Note: the PDK is modified. The flow below ran on IHP SG13G2 with a modified .lib file, in which the cells' delays, pin capacitances and power were randomly rescaled. The results are therefore not those of the original IHP SG13G2. The other PDK files (.lef, .gds, wire RC) are unchanged.

File: config.mk
export PLATFORM = ihp-sg13g2
export DESIGN_NAME = pipeline_muldiv_unit
export DESIGN_NICKNAME = d
export VERILOG_FILES = /design/src/rtl/pipeline_muldiv_unit.sv
export SDC_FILE = /design/constraint.sdc
export NUM_CORES = 2
export LEC_CHECK = 0
export ABC_AREA = 1
export BUFFER_PORTS_ARGS = -buffer_cell sg13g2_buf_2
export CAP_MARGIN = 40
export CORE_MARGIN = 20
export CORE_UTILIZATION = 25
export CTS_BUF_LIST = sg13g2_buf_8 sg13g2_buf_16
export DETAILED_ROUTE_END_ITERATION = 6
export LIB_FILES = /design/modified/sg13g2_stdcell_typ_1p20V_25C.lib
export SETUP_SLACK_MARGIN = 0.15
export SYNTH_ARGS = -nofsm -noshare
export SYNTH_HDL_FRONTEND = slang
export SYNTH_SLANG_ARGS = --single-unit
File: constraint.sdc
create_clock -name clk -period 6.2 [get_ports clk]
set_input_delay 0.62 -clock clk [delete_from_list [all_inputs] [get_ports clk]]
set_output_delay 0.62 -clock clk [all_outputs]
set_load 0.1 [all_outputs]
File: src/rtl/pipeline_muldiv_unit.sv
// Iterative RV64M multiply/divide unit beside the EXA ALU.
// One result bit per cycle; freezes IF..EXC via stall_o until the result
// is presented for a single DONE cycle.
//
// state  | meaning
// S_IDLE | waiting for an M-extension request from EXA
// S_CALC | shift-add multiply or restoring divide, one bit per cycle
// S_DONE | result_o valid for exactly one cycle, stall released
module pipeline_muldiv_unit #(
  parameter int XLEN = 64
) (
  input  logic            clk,
  input  logic            reset,
  input  logic            start_i,
  input  logic [3:0]      op_i,
  input  logic [XLEN-1:0] src1_i,
  input  logic [XLEN-1:0] src2_i,
  input  logic            flush_i,
  output logic            stall_o,
  output logic            busy_o,
  output logic            valid_o,
  output logic [XLEN-1:0] result_o
);

  typedef enum logic [1:0] {S_IDLE, S_CALC, S_DONE} state_t;

  state_t        r_state, w_state_nxt;
  logic [5:0]    r_cnt;
  logic [127:0]  r_acc;    // mul: {partial product, multiplier}; div: {remainder, dividend/quotient}
  logic [63:0]   r_opa;    // multiplicand or divisor magnitude
  logic [63:0]   r_result;
  logic          r_is_w, r_is_div, r_is_rem, r_mulhi, r_neg, r_negr;

  logic          w_is_w, w_is_div, w_is_rem, w_mulhi, w_s1, w_s2;
  logic [63:0]   w_a_ext, w_b_ext, w_a_mag, w_b_mag, w_spec_sel, w_spec_res;
  logic          w_a_neg, w_b_neg, w_div0, w_ovf, w_special, w_accept;
  logic [64:0]   w_msum, w_shift;
  logic [63:0]   w_diff, w_rem_nxt, w_quo_f, w_rem_f, w_sel, w_res;
  logic          w_qbit;
  logic [127:0]  w_acc_nxt, w_prod;

  // Operation decode: W form, divide family, remainder, high-half, operand signedness
  always_comb begin
    w_is_w = 1'b0; w_is_div = 1'b0; w_is_rem = 1'b0;
    w_mulhi = 1'b0; w_s1 = 1'b0; w_s2 = 1'b0;
    case (op_i)
      4'd1:  begin w_mulhi = 1'b1; w_s1 = 1'b1; w_s2 = 1'b1; end
      4'd2:  begin w_mulhi = 1'b1; w_s1 = 1'b1; end
      4'd3:  w_mulhi = 1'b1;
      4'd4:  begin w_is_div = 1'b1; w_s1 = 1'b1; w_s2 = 1'b1; end
      4'd5:  w_is_div = 1'b1;
      4'd6:  begin w_is_div = 1'b1; w_is_rem = 1'b1; w_s1 = 1'b1; w_s2 = 1'b1; end
      4'd7:  begin w_is_div = 1'b1; w_is_rem = 1'b1; end
      4'd8:  w_is_w = 1'b1;
      4'd9:  begin w_is_w = 1'b1; w_is_div = 1'b1; w_s1 = 1'b1; w_s2 = 1'b1; end
      4'd10: begin w_is_w = 1'b1; w_is_div = 1'b1; end
      4'd11: begin w_is_w = 1'b1; w_is_div = 1'b1; w_is_rem = 1'b1; w_s1 = 1'b1; w_s2 = 1'b1; end
      4'd12: begin w_is_w = 1'b1; w_is_div = 1'b1; w_is_rem = 1'b1; end
      default: ;
    endcase
  end

  // W ops work on the low word, extended per signedness; the 64-bit checks then cover both widths
  assign w_a_ext = w_is_w ? (w_s1 ? {{32{src1_i[31]}}, src1_i[31:0]} : {32'b0, src1_i[31:0]}) : src1_i;
  assign w_b_ext = w_is_w ? (w_s2 ? {{32{src2_i[31]}}, src2_i[31:0]} : {32'b0, src2_i[31:0]}) : src2_i;
  assign w_a_neg = w_s1 & w_a_ext[63];
  assign w_b_neg = w_s2 & w_b_ext[63];
  assign w_a_mag = w_a_neg ? -w_a_ext : w_a_ext;
  assign w_b_mag = w_b_neg ? -w_b_ext : w_b_ext;

  assign w_div0     = (w_b_ext == 64'd0);
  assign w_ovf      = w_s1 & w_s2 & (w_b_ext == {64{1'b1}}) &
                      (w_a_ext == (w_is_w ? 64'hFFFF_FFFF_8000_0000 : 64'h8000_0000_0000_0000));
  assign w_special  = w_is_div & (w_div0 | w_ovf);
  assign w_spec_sel = w_div0 ? (w_is_rem ? w_a_ext : {64{1'b1}}) : (w_is_rem ? 64'd0 : w_a_ext);
  assign w_spec_res = w_is_w ? {{32{w_spec_sel[31]}}, w_spec_sel[31:0]} : w_spec_sel;
  assign w_accept   = (r_state == S_IDLE) & start_i & ~flush_i;

  // One iteration: multiplier LSB sits at r_acc[0]; quotient bits enter at r_acc[0]
  assign w_msum    = {1'b0, r_acc[127:64]} + (r_acc[0] ? {1'b0, r_opa} : 65'd0);
  assign w_shift   = r_acc[127:63];
  assign w_qbit    = w_shift[64] | (w_shift[63:0] >= r_opa);
  assign w_diff    = w_shift[63:0] - r_opa;
  assign w_rem_nxt = w_qbit ? w_diff : w_shift[63:0];
  assign w_acc_nxt = r_is_div ? {w_rem_nxt, r_acc[62:0], w_qbit} : {w_msum, r_acc[63:1]};

  // Sign fix-up and result selection on the final iteration's value
  assign w_prod  = r_neg ? -w_acc_nxt : w_acc_nxt;
  assign w_quo_f = r_neg ? -w_acc_nxt[63:0] : w_acc_nxt[63:0];
  assign w_rem_f = r_negr ? -w_acc_nxt[127:64] : w_acc_nxt[127:64];

  // Pick the result field; after 32 iterations the W product low word sits in [63:32]
  always_comb begin
    if (r_is_div)     w_sel = r_is_rem ? w_rem_f : w_quo_f;
    else if (r_is_w)  w_sel = {32'b0, w_prod[63:32]};
    else if (r_mulhi) w_sel = w_prod[127:64];
    else              w_sel = w_prod[63:0];
  end
  assign w_res = r_is_w ? {{32{w_sel[31]}}, w_sel[31:0]} : w_sel;

  // State register
  always_ff @(posedge clk or negedge reset) begin
    if (!reset) r_state <= S_IDLE;
    else        r_state <= w_state_nxt;
  end

  // Next-state logic; flush overrides everything
  always_comb begin
    w_state_nxt = r_state;
    if (flush_i) begin
      w_state_nxt = S_IDLE;
    end else begin
      case (r_state)
        S_IDLE:  if (start_i) w_state_nxt = w_special ? S_DONE : S_CALC;
        S_CALC:  if (r_cnt == 6'd0) w_state_nxt = S_DONE;
        S_DONE:  w_state_nxt = S_IDLE;
        default: w_state_nxt = S_IDLE;
      endcase
    end
  end

  // Datapath: latch request, iterate, capture final result
  always_ff @(posedge clk or negedge reset) begin
    if (!reset) begin
      r_cnt <= 6'd0; r_acc <= 128'd0; r_opa <= 64'd0; r_result <= 64'd0;
      r_is_w <= 1'b0; r_is_div <= 1'b0; r_is_rem <= 1'b0; r_mulhi <= 1'b0;
      r_neg <= 1'b0; r_negr <= 1'b0;
    end else if (w_accept) begin
      r_is_w <= w_is_w; r_is_div <= w_is_div; r_is_rem <= w_is_rem; r_mulhi <= w_mulhi;
      r_neg  <= w_a_neg ^ w_b_neg;
      r_negr <= w_a_neg;
      if (w_special) begin
        r_result <= w_spec_res;
      end else begin
        r_cnt <= w_is_w ? 6'd31 : 6'd63;
        if (w_is_div) begin
          r_opa <= w_b_mag;
          r_acc <= w_is_w ? {64'd0, w_a_mag[31:0], 32'd0} : {64'd0, w_a_mag};
        end else begin
          r_opa <= w_a_mag;
          r_acc <= {64'd0, w_b_mag};
        end
      end
    end else if ((r_state == S_CALC) && !flush_i) begin
      r_acc <= w_acc_nxt;
      if (r_cnt == 6'd0) r_result <= w_res;
      else               r_cnt <= r_cnt - 6'd1;
    end
  end

  assign stall_o  = reset & (w_accept | (r_state == S_CALC));
  assign busy_o   = (r_state == S_CALC);
  assign valid_o  = (r_state == S_DONE) & ~flush_i;
  assign result_o = r_result;

endmodule

File: ihp-sg13g2_excerpts/config.mk
# Some lines of ihp-sg13g2/config.mk
# A value set with ?= is a default, which the design's own settings replace.
export DONT_USE_CELLS += \
sg13g2_lgcp_1 \
sg13g2_sighold \
sg13g2_slgcp_1 \
sg13g2_dfrbp_2
export CORE_MARGIN ?= 17.5
export PLACE_DENSITY ?= 0.65
export MIN_ROUTING_LAYER    ?= Metal2
export MAX_ROUTING_LAYER    ?= Metal5
File: ihp-sg13g2_excerpts/tech.lef
# Some lines of ihp-sg13g2/lef/sg13g2_tech.lef
LAYER Metal2
  TYPE ROUTING ;
  DIRECTION VERTICAL ;
  PITCH 0.48 ;
  WIDTH 0.20 ;
END Metal2
LAYER Metal3
  TYPE ROUTING ;
  DIRECTION HORIZONTAL ;
  PITCH 0.42 ;
  WIDTH 0.20 ;
END Metal3
LAYER Metal4
  TYPE ROUTING ;
  DIRECTION VERTICAL ;
  PITCH 0.48 ;
  WIDTH 0.20 ;
END Metal4
LAYER Metal5
  TYPE ROUTING ;
  DIRECTION HORIZONTAL ;
  PITCH 0.42 ;
  WIDTH 0.20 ;
END Metal5
# Some lines of ihp-sg13g2/lef/sg13g2_stdcell.lef
SITE CoreSite
  CLASS CORE ;
  SIZE 0.48 BY 3.78 ;
END CoreSite
File: ihp-sg13g2_excerpts/setRC.tcl
# Some lines of ihp-sg13g2/setRC.tcl
# kohm/um and pF/um, for estimates until the routed wires are extracted.
set_layer_rc -layer Metal2 -resistance 2.53519E-03 -capacitance 1.69121E-04
set_layer_rc -layer Metal3 -resistance 1.54329E-03 -capacitance 1.82832E-04
set_layer_rc -layer Metal4 -resistance 6.31424E-04 -capacitance 1.66454E-04
set_layer_rc -layer Metal5 -resistance 6.84051E-04 -capacitance 8.57431E-05
set_wire_rc -signal -resistance 2.07259E-03 -capacitance 1.73072E-04
set_wire_rc -clock -resistance 2.48603E-03 -capacitance 1.44812E-04
File: ihp-sg13g2_excerpts/modified/cells.lib
/* modified .lib (not the original values) */
/* An excerpt, not the whole library; the values are the modified ones that the flow read. It holds,
   for a selection of cell families, the type with the most instances after synthesis. It also
   covers part of the worst setup path after layout. Some of that path's arcs have their delay
   table, with only the index points near the path's slews and loads. Further tables are examples,
   with their first few index points only. Other cells, attributes and tables are omitted. */
/* /design/modified/sg13g2_stdcell_typ_1p20V_25C.lib (modified) */
library (sg13g2_stdcell_typ_1p20V_25C) {
  delay_model : table_lookup;
  capacitive_load_unit (1,pf);
  leakage_power_unit : "1pW";
  time_unit : "1ns";
  voltage_unit : "1V";
  input_threshold_pct_fall : 50;
  input_threshold_pct_rise : 50;
  nom_voltage : 1.2;
  output_threshold_pct_fall : 50;
  output_threshold_pct_rise : 50;
  slew_lower_threshold_pct_fall : 20;
  slew_lower_threshold_pct_rise : 20;
  slew_upper_threshold_pct_fall : 80;
  slew_upper_threshold_pct_rise : 80;
  power_lut_template (POWER_7x7ds1) {
    variable_1 : input_transition_time;
    variable_2 : total_output_net_capacitance;
  }
  lu_table_template (TIMING_DELAY_7x7ds1) {
    variable_1 : input_net_transition;
    variable_2 : total_output_net_capacitance;
  }
  power_lut_template (passive_POWER_7x1ds1) {
    variable_1 : input_transition_time;
  }
  cell (sg13g2_a21oi_1) {
    area : 9.072;
    cell_leakage_power : 97.3055;
    pin (Y) {
      direction : "output";
      function : "!((A1*A2)+B1)";
      max_capacitance : 0.3;
      timing () {
        related_pin : "A1";
        timing_sense : negative_unate;
        timing_type : combinational;
        cell_fall (TIMING_DELAY_7x7ds1) {
          index_1 ("0.174, 0.3294");
          index_2 ("0.0234, 0.039");
          values ( \
            "0.245221, 0.323649", \
            "0.312515, 0.403865" \
          );
        }
      }
      internal_power () {
        related_pin : "B1";
        rise_power (POWER_7x7ds1) {
          index_1 ("0.0186, 0.0966");
          index_2 ("0.001, 0.0234");
          values ( \
            "0.00110239, 0.00132234", \
            "0.00107317, 0.00120001" \
          );
        }
      }
    }
    pin (A1) {
      direction : "input";
      capacitance : 0.00358656;
    }
    pin (A2) {
      direction : "input";
      capacitance : 0.00362889;
    }
    pin (B1) {
      direction : "input";
      capacitance : 0.00342517;
    }
  }
  cell (sg13g2_and2_1) {
    area : 9.072;
    cell_leakage_power : 116.969;
    pin (X) {
      direction : "output";
      function : "(A*B)";
      max_capacitance : 0.3;
      timing () {
        related_pin : "A";
        timing_sense : positive_unate;
        timing_type : combinational;
        cell_rise (TIMING_DELAY_7x7ds1) {
          index_1 ("0.0186, 0.0966");
          index_2 ("0.001, 0.0234, 0.039");
          values ( \
            "0.0457453, 0.0932066, 0.123362", \
            "0.0679562, 0.116089, 0.146192" \
          );
        }
      }
    }
    pin (A) {
      direction : "input";
      capacitance : 0.00300022;
    }
    pin (B) {
      direction : "input";
      capacitance : 0.00299262;
    }
  }
  cell (sg13g2_buf_1) {
    area : 7.2576;
    cell_leakage_power : 93.7694;
    pin (X) {
      direction : "output";
      function : "A";
      max_capacitance : 0.3;
    }
    pin (A) {
      direction : "input";
      capacitance : 0.00255763;
    }
  }
  cell (sg13g2_buf_2) {
    area : 9.072;
    pin (X) {
      direction : "output";
      function : "A";
      max_capacitance : 0.6;
      timing () {
        related_pin : "A";
        timing_sense : positive_unate;
        timing_type : combinational;
        cell_fall (TIMING_DELAY_7x7ds1) {
          index_1 ("0.0186, 0.0966, 0.174");
          index_2 ("0.001, 0.0468");
          values ( \
            "0.0598267, 0.120117", \
            "0.0953821, 0.156946", \
            "0.118758, 0.182189" \
          );
        }
      }
    }
    pin (A) {
      direction : "input";
      capacitance : 0.00295976;
    }
  }
  cell (sg13g2_dfrbpq_1) {
    area : 48.9888;
    cell_leakage_power : 525.831;
    pin (Q) {
      direction : "output";
      function : "IQ";
      max_capacitance : 0.3;
      timing () {
        related_pin : "CLK";
        timing_sense : non_unate;
        timing_type : rising_edge;
        cell_rise (TIMING_DELAY_7x7ds1) {
          index_1 ("0.0186, 0.0966");
          index_2 ("0.001, 0.0234, 0.039");
          values ( \
            "0.114108, 0.161736, 0.193357", \
            "0.141535, 0.189582, 0.221288" \
          );
        }
      }
    }
    pin (CLK) {
      direction : "input";
      capacitance : 0.00276968;
      internal_power () {
        rise_power (passive_POWER_7x1ds1) {
          index_1 ("0.0186, 0.0966");
          values ( \
            "0.00972118, 0.00938124" \
          );
        }
      }
    }
    pin (D) {
      direction : "input";
      capacitance : 0.00141962;
    }
    pin (RESET_B) {
      direction : "input";
      capacitance : 0.00508666;
    }
    ff (IQ,IQN) {
      clear : "RESET_B'";
      clocked_on : "CLK";
      next_state : "D";
    }
  }
  cell (sg13g2_inv_1) {
    area : 5.4432;
    cell_leakage_power : 46.6224;
    pin (Y) {
      direction : "output";
      function : "!(A)";
      max_capacitance : 0.3;
      timing () {
        related_pin : "A";
        timing_sense : negative_unate;
        timing_type : combinational;
        cell_rise (TIMING_DELAY_7x7ds1) {
          index_1 ("0.0186, 0.0966");
          index_2 ("0.001, 0.0234, 0.039");
          values ( \
            "0.0150122, 0.0619747, 0.09354", \
            "0.0290784, 0.0929867, 0.12581" \
          );
        }
      }
    }
    pin (A) {
      direction : "input";
      capacitance : 0.00286745;
    }
  }
  cell (sg13g2_mux2_1) {
    area : 18.144;
    cell_leakage_power : 219.242;
    pin (X) {
      direction : "output";
      function : "(!S*A0)+(S*A1)";
      max_capacitance : 0.3;
      timing () {
        related_pin : "A0";
        timing_sense : positive_unate;
        timing_type : combinational;
        cell_rise (TIMING_DELAY_7x7ds1) {
          index_1 ("0.0186, 0.0966");
          index_2 ("0.001, 0.0234, 0.039");
          values ( \
            "0.0583219, 0.110455, 0.143224", \
            "0.0845385, 0.136917, 0.169757" \
          );
        }
      }
    }
    pin (A0) {
      direction : "input";
      capacitance : 0.00250249;
    }
    pin (A1) {
      direction : "input";
      capacitance : 0.00259615;
    }
    pin (S) {
      direction : "input";
      capacitance : 0.00454528;
    }
  }
  cell (sg13g2_nand2_1) {
    area : 7.2576;
    cell_leakage_power : 95.0574;
    pin (Y) {
      direction : "output";
      function : "!(A*B)";
      max_capacitance : 0.3;
      internal_power () {
        related_pin : "B";
        rise_power (POWER_7x7ds1) {
          index_1 ("0.0186, 0.0966");
          index_2 ("0.001, 0.0234");
          values ( \
            "0.00159206, 0.00171248", \
            "0.00146756, 0.00160138" \
          );
        }
      }
    }
    pin (A) {
      direction : "input";
      capacitance : 0.00337654;
    }
    pin (B) {
      direction : "input";
      capacitance : 0.0034844;
    }
  }
  cell (sg13g2_nand2_2) {
    area : 10.8864;
    pin (Y) {
      direction : "output";
      function : "!(A*B)";
      max_capacitance : 0.6;
      timing () {
        related_pin : "A";
        timing_sense : negative_unate;
        timing_type : combinational;
        cell_fall (TIMING_DELAY_7x7ds1) {
          index_1 ("0.0186, 0.0966, 0.174, 0.3294");
          index_2 ("0.001, 0.0468");
          values ( \
            "0.0272038, 0.125917", \
            "0.0476909, 0.166487", \
            "0.0592502, 0.201726", \
            "0.0748088, 0.257169" \
          );
        }
      }
    }
    pin (A) {
      direction : "input";
      capacitance : 0.0065422;
    }
    pin (B) {
      direction : "input";
      capacitance : 0.00668436;
    }
  }
  cell (sg13g2_nor2_1) {
    area : 7.2576;
    cell_leakage_power : 96.1913;
    pin (Y) {
      direction : "output";
      function : "!(A+B)";
      max_capacitance : 0.3;
      timing () {
        related_pin : "B";
        timing_sense : negative_unate;
        timing_type : combinational;
        cell_fall (TIMING_DELAY_7x7ds1) {
          index_1 ("0.0186, 0.0966");
          index_2 ("0.001, 0.0234");
          values ( \
            "0.0265458, 0.0892261", \
            "0.0522678, 0.144935" \
          );
        }
      }
    }
    pin (A) {
      direction : "input";
      capacitance : 0.00291905;
    }
    pin (B) {
      direction : "input";
      capacitance : 0.0028023;
    }
  }
  cell (sg13g2_nor2_2) {
    area : 10.8864;
    pin (Y) {
      direction : "output";
      function : "!(A+B)";
      max_capacitance : 0.3;
      timing () {
        related_pin : "B";
        timing_sense : negative_unate;
        timing_type : combinational;
        cell_rise (TIMING_DELAY_7x7ds1) {
          index_1 ("0.0186, 0.0966");
          index_2 ("0.001, 0.0234");
          values ( \
            "0.0375837, 0.120174", \
            "0.0624177, 0.161223" \
          );
        }
      }
    }
    pin (A) {
      direction : "input";
      capacitance : 0.00557119;
    }
    pin (B) {
      direction : "input";
      capacitance : 0.00538015;
    }
  }
  cell (sg13g2_o21ai_1) {
    area : 9.072;
    cell_leakage_power : 69.652;
    pin (Y) {
      direction : "output";
      function : "!((A1+A2)*B1)";
      max_capacitance : 0.3;
      timing () {
        related_pin : "A1";
        timing_sense : negative_unate;
        timing_type : combinational;
        cell_rise (TIMING_DELAY_7x7ds1) {
          index_1 ("0.0966, 0.174, 0.3294, 0.6408");
          index_2 ("0.001, 0.0234, 0.039");
          values ( \
            "0.113464, 0.304678, 0.43277", \
            "0.135522, 0.33768, 0.466241", \
            "0.166814, 0.39808, 0.532038", \
            "0.210704, 0.498649, 0.649414" \
          );
        }
      }
    }
    pin (A1) {
      direction : "input";
      capacitance : 0.00397843;
    }
    pin (A2) {
      direction : "input";
      capacitance : 0.00394191;
    }
    pin (B1) {
      direction : "input";
      capacitance : 0.00378736;
    }
  }
  cell (sg13g2_or4_1) {
    area : 14.5152;
    cell_leakage_power : 95.5639;
    pin (X) {
      direction : "output";
      function : "(A+B+C+D)";
      max_capacitance : 0.3;
      timing () {
        related_pin : "A";
        timing_sense : positive_unate;
        timing_type : combinational;
        cell_rise (TIMING_DELAY_7x7ds1) {
          index_1 ("0.0186, 0.0966, 0.174");
          index_2 ("0.001, 0.0234");
          values ( \
            "0.0749805, 0.152282", \
            "0.122799, 0.199931", \
            "0.155843, 0.234345" \
          );
        }
      }
    }
    pin (A) {
      direction : "input";
      capacitance : 0.00300191;
    }
    pin (B) {
      direction : "input";
      capacitance : 0.00289669;
    }
    pin (C) {
      direction : "input";
      capacitance : 0.00285869;
    }
    pin (D) {
      direction : "input";
      capacitance : 0.00276346;
    }
  }
  cell (sg13g2_xnor2_1) {
    area : 14.5152;
    cell_leakage_power : 208.401;
    pin (Y) {
      direction : "output";
      function : "!(A^B)";
      max_capacitance : 0.3;
      timing () {
        related_pin : "B";
        timing_sense : non_unate;
        timing_type : combinational;
        cell_rise (TIMING_DELAY_7x7ds1) {
          index_1 ("0.0186, 0.0966, 0.174");
          index_2 ("0.001, 0.0234");
          values ( \
            "0.0386548, 0.147772", \
            "0.0618601, 0.177303", \
            "0.0764134, 0.205408" \
          );
        }
      }
    }
    pin (A) {
      direction : "input";
      capacitance : 0.0062964;
    }
    pin (B) {
      direction : "input";
      capacitance : 0.00569891;
    }
  }
}
# results with the modified .lib
==> Cells and area after synthesis, for the excerpt's cell types <==
{ "synth_cell_usage": {"columns": ["cell", "count", "area_um2"], "rows": [
  ["nand2_1", 1409, 10226.0],
  ["inv_1", 723, 3935.4],
  ["a21oi_1", 649, 5887.7],
  ["nor2_1", 634, 4601.3],
  ["o21ai_1", 503, 4563.2],
  ["buf_1", 287, 2082.9],
  ["xnor2_1", 271, 3933.6],
  ["dfrbpq_1", 270, 13227.0],
  ["and2_1", 156, 1415.2],
  ["buf_2", 45, 408.2],
  ["nand2_2", 43, 468.1],
  ["nor2_2", 29, 315.7],
  ["mux2_1", 2, 36.3],
  ["or4_1", 1, 14.5],
  ["other types (23)", 1022, 11353.5],
  ["all cells", 6044, 62468.8]
]} }

==> Slew, load and delay along the final worst setup path <==
Loads are pin plus wire capacitance. Wire resistance can move a delay away from a plain table lookup.
{ "layout_path_start": {"path_type": "in2reg", "input_arrival_ns": 0.6200} }
{ "layout_path_arcs": {"columns": ["cell", "arc", "edge_in_out", "wire_delay_in_ns", "in_slew_ns", "fanout", "load_pF", "arc_delay_ns", "out_arrival_ns"], "rows": [
  ["buf_2", "A to X", "fall to fall", 0.0001, 0.0001, 4, 0.0241, 0.0814, 0.7015],
  ["nor3_2", "B to Y", "fall to rise", 0.0002, 0.0472, 2, 0.0172, 0.1772, 0.8789],
  ["nand2_2", "A to Y", "rise to fall", 0.0005, 0.1685, 2, 0.0094, 0.0844, 0.9638],
  ["nor2_2", "B to Y", "fall to rise", 0.0000, 0.0614, 2, 0.0115, 0.0942, 1.0580],
  ["nand2_2", "A to Y", "rise to fall", 0.0001, 0.0836, 2, 0.0105, 0.0681, 1.1262],
  ["nor2_2", "B to Y", "fall to rise", 0.0001, 0.0511, 2, 0.0120, 0.0917, 1.2180],
  ["nand2_2", "A to Y", "rise to fall", 0.0001, 0.0839, 2, 0.0101, 0.0672, 1.2853],
  ["nor2_2", "B to Y", "fall to rise", 0.0001, 0.0502, 2, 0.0122, 0.0924, 1.3778],
  ["nand2_2", "A to Y", "rise to fall", 0.0001, 0.0849, 2, 0.0100, 0.0675, 1.4453],
  ["nor2_2", "B to Y", "fall to rise", 0.0001, 0.0503, 2, 0.0108, 0.0865, 1.5319],
  ["nand2_2", "A to Y", "rise to fall", 0.0000, 0.0780, 2, 0.0104, 0.0662, 1.5981],
  ["nor2_2", "B to Y", "fall to rise", 0.0001, 0.0500, 2, 0.0117, 0.0900, 1.6882],
  ["[34 not listed]", null, null, null, null, null, null, null, null],
  ["buf_1", "A to X", "rise to rise", 0.0001, 0.0349, 1, 0.0052, 0.0676, 4.8498],
  ["buf_1", "A to X", "rise to rise", 0.0001, 0.0304, 1, 0.0083, 0.0745, 4.9244],
  ["buf_1", "A to X", "rise to rise", 0.0001, 0.0417, 1, 0.0044, 0.0681, 4.9926],
  ["buf_1", "A to X", "rise to rise", 0.0000, 0.0276, 1, 0.0058, 0.0663, 5.0589],
  ["buf_1", "A to X", "rise to rise", 0.0001, 0.0323, 1, 0.0061, 0.0691, 5.1280],
  ["buf_1", "A to X", "rise to rise", 0.0001, 0.0336, 1, 0.0094, 0.0792, 5.2074],
  ["buf_1", "A to X", "rise to rise", 0.0002, 0.0463, 1, 0.0057, 0.0738, 5.2813],
  ["buf_1", "A to X", "rise to rise", 0.0001, 0.0326, 1, 0.0040, 0.0631, 5.3445],
  ["nor2_1", "B to Y", "rise to fall", 0.0000, 0.0258, 1, 0.0067, 0.0456, 5.3901],
  ["xnor2_1", "B to Y", "fall to rise", 0.0001, 0.0673, 2, 0.0228, 0.1626, 5.5528],
  ["a21oi_1", "A1 to Y", "rise to fall", 0.0008, 0.1836, 1, 0.0324, 0.2946, 5.8481],
  ["o21ai_1", "A1 to Y", "fall to rise", 0.0016, 0.2474, 1, 0.0026, 0.1661, 6.0158]
]} }
{ "layout_path_end": {"arrival_ns": 6.0159, "t_required_ns": 6.3765, "setup_slack_ns": 0.3606} }

# results with the modified .lib
==> results.txt <==
- Average cell area after synthesis: 10.3 um2
* Yosys warnings: 1
- Cell with the most instances on the worst path: sg13g2_nand2_2
- Across the run, the number of max-cap violations was 0.
* Max Clk Rate: 0.171 GHz
- For this design the static power due to leakage is 11.5 uW.
* Share of cells above drive strength 1: 0.0760
- Of the total power, the share spent switching nets is 0.575.
- Wire length of the first global-routing pass: 290000 um
* Type of the worst min-delay path: reg2reg
- The hold violation count in the final report is 0.
* Clock tree sinks: 270
- Pin slew with the least headroom to its limit: 872 ps
- Routability-driven placement finished with a final weighted congestion of 0.576.
- The initial utilization of the core area, before any placement, comes to 0.252.
* Status: completed
- Number of distinct library cell variants in the gate-level netlist after synthesis: 37
- Critical path start-end classification: in2reg
* Routed WL: 201000 um
- Slew Viols, Final: 0
- After detailed routing, the average wire length per cell comes to 30.7 um.
- The worst setup path is captured at a register.
- Once layout is complete, the cells apart from fillers number 6552.
- Number of global-route vias before repair: 39651
* Number of iterations in the first detailed-routing pass: 5
- Of all nets on the critical path, the largest fanout is 4.
- The share of total power dissipated in combinational logic is 0.640.
- Nets: 6683
- Crit share post-route: 0.942
- Vias per cell: 6.45
- In this run the horizontal extent of the chip is 540 um.
- The number of nets in the synthesized netlist is 6180.
- Fraction of the yosys area taken by sequential cells: 0.212
* Critical Path Start Type: input pin
- Internal power comes to 5480 uW.
- IO Count: 203
- Pwr Density: 191 mW/mm2
- Instance count of the mapped netlist: 6044
- Worst-path cell with the longest stage delay: sg13g2_a21oi_1
* Leading register cell type out of synthesis: sg13g2_dfrbpq_1
- The count of nets left with antenna violations once routing finished came out at 0.
- Across the VDD grid, the largest voltage drop is 0.0114 V.
- Of the total power, the clock network draws 0.104.
- The region available for standard cell placement spans 0.247 mm2.
* Worst-Skew Late Latency: 290 ps
- The tree is rooted in a sg13g2_buf_16.
* CTS tree: done
- Clock-pin slew on the worst setup and hold paths: 20 ps
- Total clock buffers created by CTS: 43
- Setup repair after global routing could not meet its margin everywhere.
- Headroom to the max-slew limit: 0.652
* Finish-stage setup viols: 0
* Commonest non-fill, non-tap cells in the layout: sg13g2_nand2_1 (1396), sg13g2_inv_1 (721), sg13g2_a21oi_1 (647), sg13g2_nor2_1 (629), sg13g2_buf_1 (583)
- Sw Pwr: 7440 uW
- The number of placed instances, taps included, is 6450.
- The number of antenna diodes in the final layout is 0.
* Placement-stage worst setup slack: 176 ps
* Placement row count: 131
* Flop and latch count out of synthesis: 270
* Total global-route track usage: 0.0860
* Remaining global-route overflow: 0
* Maximum cell stage delay along the critical path: 290 ps
* Number of max-fanout violations in the final report: 0
- Number of buffers inserted by hold repair at cts: 0
* P&R area growth vs syn: 8.16%
- Data arrives at the worst endpoint at 6020 ps.
- Clk_skew: 12.1 ps
- For this block, the via count after detailed routing is 42228.
- The library cell used most frequently in the layout, excluding fill and tap cells, is sg13g2_nand2_1.
- Die Ht: 540 um
- Tapcells: 0
- For this block, the initial DRC count from the detailed router was 3552.
* DRC violation count after routing: 0
- Final period demand of the worst path: 5840 ps
* Final core occ: 0.273
- The filler cells instantiated in the layout total 17501.
- The die covers 0.291 mm2.
- The HPWL after detailed placement is 175000 um.
- Netlist area before placement: 0.0625 mm2
- Antenna violations before repair: 1
- Largest net degree at the start of global routing: 9
- For the worst setup path, the data required time is 6380 ps.
* CTS H-Tree Depth: 3
- Final critical-path setup slack: 361 ps
* Number of I/O port buffers: 202
- Clock Path Buffers: 3
* Power share of the sequential group: 0.257
* Setup TNS Final: 0 ps
-- final cells by class --
cell class,count,area (um2),share of cell area
inverters,741,4070,0.0603
clock inverters,1,7.26,0.000107
multi-input cells,4622,41000,0.607
repair buffers,869,7050,0.104
flip-flops and latches,270,13200,0.196
clock buffers,49,2220,0.0329
-- path summary, 6_finish.rpt --
kind	slack (ps)	endpoint	depth (start not counted)	start
min	240	result_o[42]$_DFFE_PN0P_	2	result_o[42]$_DFFE_PN0P_
min in group asynchronous	690	r_acc[70]$_DFFE_PN0P_	1	reset
max reg2reg	600	result_o[9]$_DFFE_PN0P_	53	r_acc[63]$_DFFE_PN0P_
min reg2reg	240	result_o[42]$_DFFE_PN0P_	2	result_o[42]$_DFFE_PN0P_
max in group asynchronous	4180	result_o[29]$_DFFE_PN0P_	6	reset
max	360	r_opa[49]$_DFFE_PN0P_	58	src2_i[0]
-- registers in the layout, indices dropped and copies added, names as in the netlist --
name and count:
r_opa 64, r_acc 128, result_o 64, r_negr 1, r_neg 1, r_is_rem 1
r_is_div 1, r_is_w 1, r_mulhi 1, r_state 2, r_cnt 6
-- through the flow --
step                hold WS, ps  total power [uW]  area, um2
finish                      238             12900      67600
CTS                         238             12600      66900
global placement            233             11100      64700
global route                247             13800      67600
floorplan                   224              8720      62500
detailed placement          232             11200      64700
-- synthesized netlist by cell type (all sizes together), types with 27 or more instances --
cell type | n | area share
nor2b | 31 | 0.0047
buf | 411 | 0.069
xnor2 | 271 | 0.063
nor4 | 27 | 0.0047
nand2b | 97 | 0.014
nor2 | 663 | 0.079
nand4 | 27 | 0.0047
nand2 | 1452 | 0.17
dfrbpq | 270 | 0.21
a21oi | 678 | 0.10
nand3 | 452 | 0.066
and3 | 27 | 0.0055
inv | 741 | 0.065
and2 | 156 | 0.023
xor2 | 37 | 0.0086
nor3 | 93 | 0.014
o21ai | 503 | 0.073
-- worst max-delay path: cells and delay by family --
family | cells | cell delay, ps
and+or+nand+nor | 38 | 3560
buffers and inverters | 15 | 1040
AOI/OAI and AO/OA | 4 | 660
xor gates and xnor gates | 1 | 160
-- kinds of logic (layout without fill, tap and decap cells) --
group	count (synthesis)	after routing	synth area share
flops	270	270	0.212
simple gates	3064	3064	0.394
mux	2	2	0.000581
buf+inv	1152	1660	0.134
compound gates	1248	1248	0.187
xor+xnor	308	308	0.0716
-- power by group through the flow --
stage          logic [uW]  registers, uW  clock network (uW)
3_5_place_dp         7920           3320                   0
2_1_floorplan        4910           3810                   0
4_1_cts              7970           3310                1330
3_3_place_gp         7820           3320                   0
5_1_grt              9010           3370                1390
6_report             8280           3320                1340
-- routing by layer --
layer	GRT usage	vias to the layer above	wire length (um)
Metal1	-	20489	-
Metal2	0.187	19319	83100
Metal3	0.144	2361	93400
Metal4	0.0183	59	24600
Metal5	0	-	356
-- repair_timing --
item                                    4_1_cts  5_1_grt
resized for setup                             0       59
setup buffers                                 0       52
endpoints found under the setup margin        0      212
Power figures use the tool's default switching activity.
